==> src/rtl/second_min_search.sv <==
// Scans the per-second amplitude BRAM and reports the slot holding the lowest
// accumulated carrier amplitude (the MSF carrier-off edge) as low_time.
//
// state  | meaning
// IDLE   | waiting for start; address, compare-valid flag and running min cleared
// READ   | issuing one BRAM address per cycle, 0..NUM_BINS-1
// DRAIN  | no new reads; waiting for the last read data to be compared
// FINISH | low_time/min_value updated, done pulsed
module second_min_search #(
   parameter int NUM_BINS   = 250,
   parameter int DATA_WIDTH = 32,
   parameter int RD_LATENCY = 2
) (
   input  logic                  clk,
   input  logic                  rst_n,
   input  logic                  start,
   output logic                  bram_en,
   output logic [7:0]            bram_addr,
   input  logic [DATA_WIDTH-1:0] bram_rdata,
   output logic                  busy,
   output logic                  done,
   output logic [7:0]            low_time,
   output logic [DATA_WIDTH-1:0] min_value
);

   typedef enum logic [1:0] {IDLE, READ, DRAIN, FINISH} state_t;

   localparam logic [7:0] LAST_ADDR = 8'(NUM_BINS - 1);

   state_t state, state_nxt;

   logic [RD_LATENCY-1:0]      pipe_vld;
   logic [RD_LATENCY-1:0][7:0] pipe_idx;

   logic                  have_min;
   logic [7:0]            run_idx;
   logic [DATA_WIDTH-1:0] run_val;

   logic                  take;
   logic                  early_pending;
   logic [7:0]            cand_idx;
   logic [DATA_WIDTH-1:0] cand_val;

   // Strictly-less replacement keeps the lowest index on ties.
   always_comb begin
      take     = pipe_vld[RD_LATENCY-1] && (!have_min || (bram_rdata < run_val));
      cand_idx = take ? pipe_idx[RD_LATENCY-1] : run_idx;
      cand_val = take ? bram_rdata : run_val;
      early_pending = 1'b0;
      for (int k = 0; k < RD_LATENCY - 1; k++) begin
         early_pending = early_pending | pipe_vld[k];
      end
   end

   always_comb begin
      state_nxt = state;
      case (state)
         IDLE:    if (start) state_nxt = READ;
         READ:    if (bram_addr == LAST_ADDR) state_nxt = DRAIN;
         DRAIN:   if (!early_pending) state_nxt = FINISH;
         FINISH:  state_nxt = IDLE;
         default: state_nxt = IDLE;
      endcase
   end

   always_ff @(posedge clk or negedge rst_n) begin
      if (!rst_n) begin
         state     <= IDLE;
         bram_en   <= 1'b0;
         bram_addr <= 8'd0;
         busy      <= 1'b0;
         done      <= 1'b0;
         low_time  <= 8'd0;
         min_value <= '0;
      end else begin
         state     <= state_nxt;
         bram_en   <= (state_nxt == READ);
         bram_addr <= (state == READ && state_nxt == READ) ? bram_addr + 8'd1 : 8'd0;
         busy      <= (state_nxt == READ) || (state_nxt == DRAIN);
         done      <= (state_nxt == FINISH);
         // The last sample is compared on the same edge, so publish the candidate.
         if (state_nxt == FINISH) begin
            low_time  <= cand_idx;
            min_value <= cand_val;
         end
      end
   end

   always_ff @(posedge clk or negedge rst_n) begin
      if (!rst_n) begin
         pipe_vld <= '0;
         pipe_idx <= '0;
      end else begin
         pipe_vld[0] <= bram_en;
         pipe_idx[0] <= bram_addr;
         for (int k = 1; k < RD_LATENCY; k++) begin
            pipe_vld[k] <= pipe_vld[k-1];
            pipe_idx[k] <= pipe_idx[k-1];
         end
      end
   end

   always_ff @(posedge clk or negedge rst_n) begin
      if (!rst_n) begin
         have_min <= 1'b0;
         run_idx  <= 8'd0;
         run_val  <= '0;
      end else if (state == IDLE) begin
         have_min <= 1'b0;
         run_idx  <= 8'd0;
         run_val  <= '0;
      end else if (pipe_vld[RD_LATENCY-1]) begin
         have_min <= 1'b1;
         run_idx  <= cand_idx;
         run_val  <= cand_val;
      end
   end

endmodule
==> config.mk <==
export PLATFORM = asap7
export DESIGN_NAME = second_min_search
export DESIGN_NICKNAME = d
export VERILOG_FILES = /design/src/rtl/second_min_search.sv
export SDC_FILE = /design/constraint.sdc
export NUM_CORES = 1
export LEC_CHECK = 0
export ABC_CLOCK_PERIOD_IN_PS = 325
export BUFFER_PORTS_ARGS = -buffer_cell BUFx2_ASAP7_75t_R
export CAP_MARGIN = 40
export CORE_MARGIN = 1
export CORE_UTILIZATION = 49
export CORNER = BC
export CTS_CLUSTER_DIAMETER = 8
export DETAILED_ROUTE_END_ITERATION = 10
export GPL_TIMING_DRIVEN = 0
export PLACE_DENSITY = 0.7
export SLEW_MARGIN = 0
export SYNTH_ARGS = -nofsm -noshare
export SYNTH_HDL_FRONTEND = slang
export SYNTH_SLANG_ARGS = --single-unit
export TNS_END_PERCENT = 5
==> constraint.sdc <==
# times in ps, capacitances in fF
create_clock -name clk -period 325 [get_ports clk]
set_input_delay 0 -clock clk [delete_from_list [all_inputs] [get_ports clk]]
set_output_delay 0 -clock clk [all_outputs]
set_load 2 [all_outputs]
==> impl_metrics.py <==
metrics = {
    "power_and_ir_drop": {
        "power_density_nw_per_um2": 16700,
        "ir_drop_uv": 5150,
        "p_leak_nw": 61.0,
    },
    "sta": {
        "post-route-period-util_pct": 94.5,
        "post-route-min-period_ps": 307,
        "tightest_slew_ps": 117,
        "max_slew_margin_pct": 63.5,
        "final-hold-violation-count": 0,
        "setup_ws_ps": 18.0,
        "setup_viol": 0,
        "final.setup.tns_ps": 0,
        "holdWs_ps": 3.73,
        "finalMaxSlewViolations": 0,
        "grt_setup_unrepaired": "no",
        "fin_skew_ps": 6.19,
        "max_freq_mhz": 3260,
    },
    "route": {
        "drtAntennaViolNets": 0,
        "remaining_drc_errors": 0,
        "drtIter0Drc": 411,
        "dr.pass1.iters": 5,
        "via_per_inst": 7.21,
        "avgRoutedWirePerCell_um": 2.05,
        "routed_wl_um": 2270,
        "vias": 7984,
    },
    "worst_setup_path": {
        "crit_path_max_incr_delay_ps": 58,
        "path_max_fanout": 10,
        "crit_buf_inv": 2,
        "arrival_ps": 347,
        "cp_common_cell": "OA211x2",
        "crit_slowest_cell": "DFFASRHQNx1",
        "critPathTopFamily": "compound AO/OA/AOI/OAI gates",
        "r2r_cells": 9,
        "crit_cells": 9,
        "path_cells": "XOR2x2, OA211x2, AO221x1, AO21x1, AOI211x1, AOI22x1, BUFx3, OA211x2, BUFx2",
        "cp-end-kind": "flip-flop",
        "crit_type": "reg2reg",
        "critPathLaunchType": "flip-flop",
        "required_ps": 365,
    },
    "final_layout": {
        "fillers": 1068,
        "layout_common_cells": "BUFx2 (240), INVx1 (115), DFFASRHQNx1 (112), TIEHIx1 (112), NAND2x1 (96)",
        "syn2layout_area_growth_pct": 25.8,
        "fin_util_pct": 63.4,
        "regArea_um2": 42.5,
        "final_common_cell": "BUFx2",
        "multiInputGateArea_um2": 45.4,
        "layout.nets": 1036,
        "drive_gt1_share_pct": 42.7,
        "instances_no_fill": 1108,
        "n_antenna_cell": 0,
    },
    "clock_tree": {
        "clock-sinks": 112,
        "cts_tree": "done",
        "cts_hold_buf": 104,
        "cts_root_buf": "BUFx4",
        "cts_resized": 0,
        "clockBufferDepth": 2,
        "clkSlewWorstSetupHoldPaths_ps": 31,
        "cts-htree-levels": 3,
        "postCtsSetupBuffers": 0,
        "cts_made_buffers": 9,
        "insertion_delay_ps": 55,
    },
    "floorplanning": {
        "dieArea_um2": 259,
        "die_h_um": 16.1,
        "start_util_pct": 50.4,
        "num_io_pins": 86,
        "dieWidth_um": 16.1,
        "coreArea_um2": 193,
        "num_rows": 51,
    },
    "global_routing": {
        "grt_pass1_wl_um": 3600,
        "grt_max_degree": 49,
        "grt_pass1_vias": 7315,
        "grt-ovfl-total": 0,
        "track_usage_pct": 10.5,
    },
    "synthesis": {
        "synth_cells": 688,
        "yosys_register_bits": 112,
        "yosys_warnings": 1,
        "synth-main-ff-cell": "DFFASRHQNx1",
        "synthDistinctLibCells": 29,
        "syn_area_per_cell_um2": 0.142,
        "ys_seq_area_share_pct": 43.6,
        "async_reset_ff_share_pct": 100,
        "mappedNetlistArea_um2": 97.4,
    },
    "placement": {
        "place_ws_ps": 40.6,
        "hpwl_um": 1500,
        "io_buffer_count": 85,
        "place_inst": 988,
        "finalWeightedCongestion": 0.572,
    },
    "min_path": {
        "hp-class": "in2reg",
        "hold_depth": 5,
    },
    "job": {
        "cap_viol_max_count": 0,
    },
    "status": {
        "outcome": "finished clean",
    },
}
[routing by layer]
layer | wire [µm] | part of all wire [%] | vias up | global-route usage (%)
M7 | 0 | 0 | - | 0
M6 | 0 | 0 | 0 | 0
M5 | 69 | 3.0 | 0 | 2.80
M4 | 236 | 10 | 60 | 2.36
M3 | 1160 | 51 | 571 | 22.4
M2 | 796 | 35 | 4436 | 23.6
M1 | - | - | 2917 | -
[cell type report]
cell class	count	area share (%)
Buffer	60	3.67
Clock buffer	9	0.750
Clock inverter	7	1.56
Inverter	115	4.11
Multi-Input combinational cell	400	37.0
Sequential cell	112	34.7
Tap cell	102	2.43
Tie cell	112	4.00
Timing Repair Buffer	191	11.8
[worst min-delay path: stages]
cell	delay, ps
BUFx2	10
BUFx2	14
BUFx2	14
OA211x2	21
BUFx2	13
[final timing paths]
check	end	slack, ps	from
max reg2reg	run_val[14]$_DFFE_PN0P_	18	run_val[19]$_DFFE_PN0P_
max in group asynchronous	low_time[1]$_DFFE_PN0P_	199	rst_n
max	run_val[14]$_DFFE_PN0P_	18	run_val[19]$_DFFE_PN0P_
min reg2reg	pipe_vld[0]$_DFF_PN0_	30	bram_en$_DFF_PN0_
min	run_val[25]$_DFFE_PN0P_	4	bram_rdata[25]
min in group asynchronous	min_value[4]$_DFFE_PN0P_	11	rst_n
[logic make-up after synthesis]
| kind of cell | after synthesis | share of synthesized area, % |
|---|---|---|
| AOI/OAI and AO/OA | 196 | 26.0 |
| xor gates and xnor gates | 23 | 3.79 |
| adders and majority gates | 5 | 0.674 |
| buffers and inverters | 175 | 9.78 |
| DFF | 112 | 43.6 |
| other | 1 | 0.0449 |
| and+or+nand+nor | 176 | 16.1 |
[flip-flops by register name, summed over array words and instances (netlist names)]
name / cells
low_time: 8
bram_en: 1
busy: 1
bram_addr: 8
have_min: 1
min_value: 32
done: 1
run_val: 32
run_idx: 8
pipe_vld: 2
pipe_idx: 16
state: 2
[per-stage QoR]
step	area [µm²]	power (mW)
detailed placement	112	1.60
finish	122	2.04
global placement	111	1.59
floorplan	102	1.47
global route	122	2.10
CTS	122	2.03
[power by group]
part	leakage (nW)	switching [mW]	internal (mW)	total (mW)
Sequential	12.2	0.156	0.600	0.756
Combinational	47.2	0.423	0.541	0.964
Clock	1.59	0.222	0.0972	0.319
Total	61.0	0.800	1.24	2.04
[cells in the mapped netlist, types with 4 or more instances]
master / n / area, µm²
INVx1: 115 / 5.03
DFFASRHQNx1: 112 / 42.5
NAND2x1: 96 / 8.40
OA211x2: 88 / 10.3
AO221x1: 83 / 12.1
BUFx2: 52 / 3.79
OR2x2: 36 / 3.15
XOR2x2: 18 / 2.89
AND3x1: 12 / 1.05
AND2x2: 9 / 0.787
BUFx3: 8 / 0.700
OR3x1: 7 / 0.612
AO21x1: 6 / 0.525
AO22x1: 6 / 0.787
AOI21x1: 5 / 0.583
MAJx2: 5 / 0.656
XNOR2x2: 5 / 0.802
AND4x1: 4 / 0.408
NOR2x1: 4 / 0.350
(Power assumes the default switching activity.)
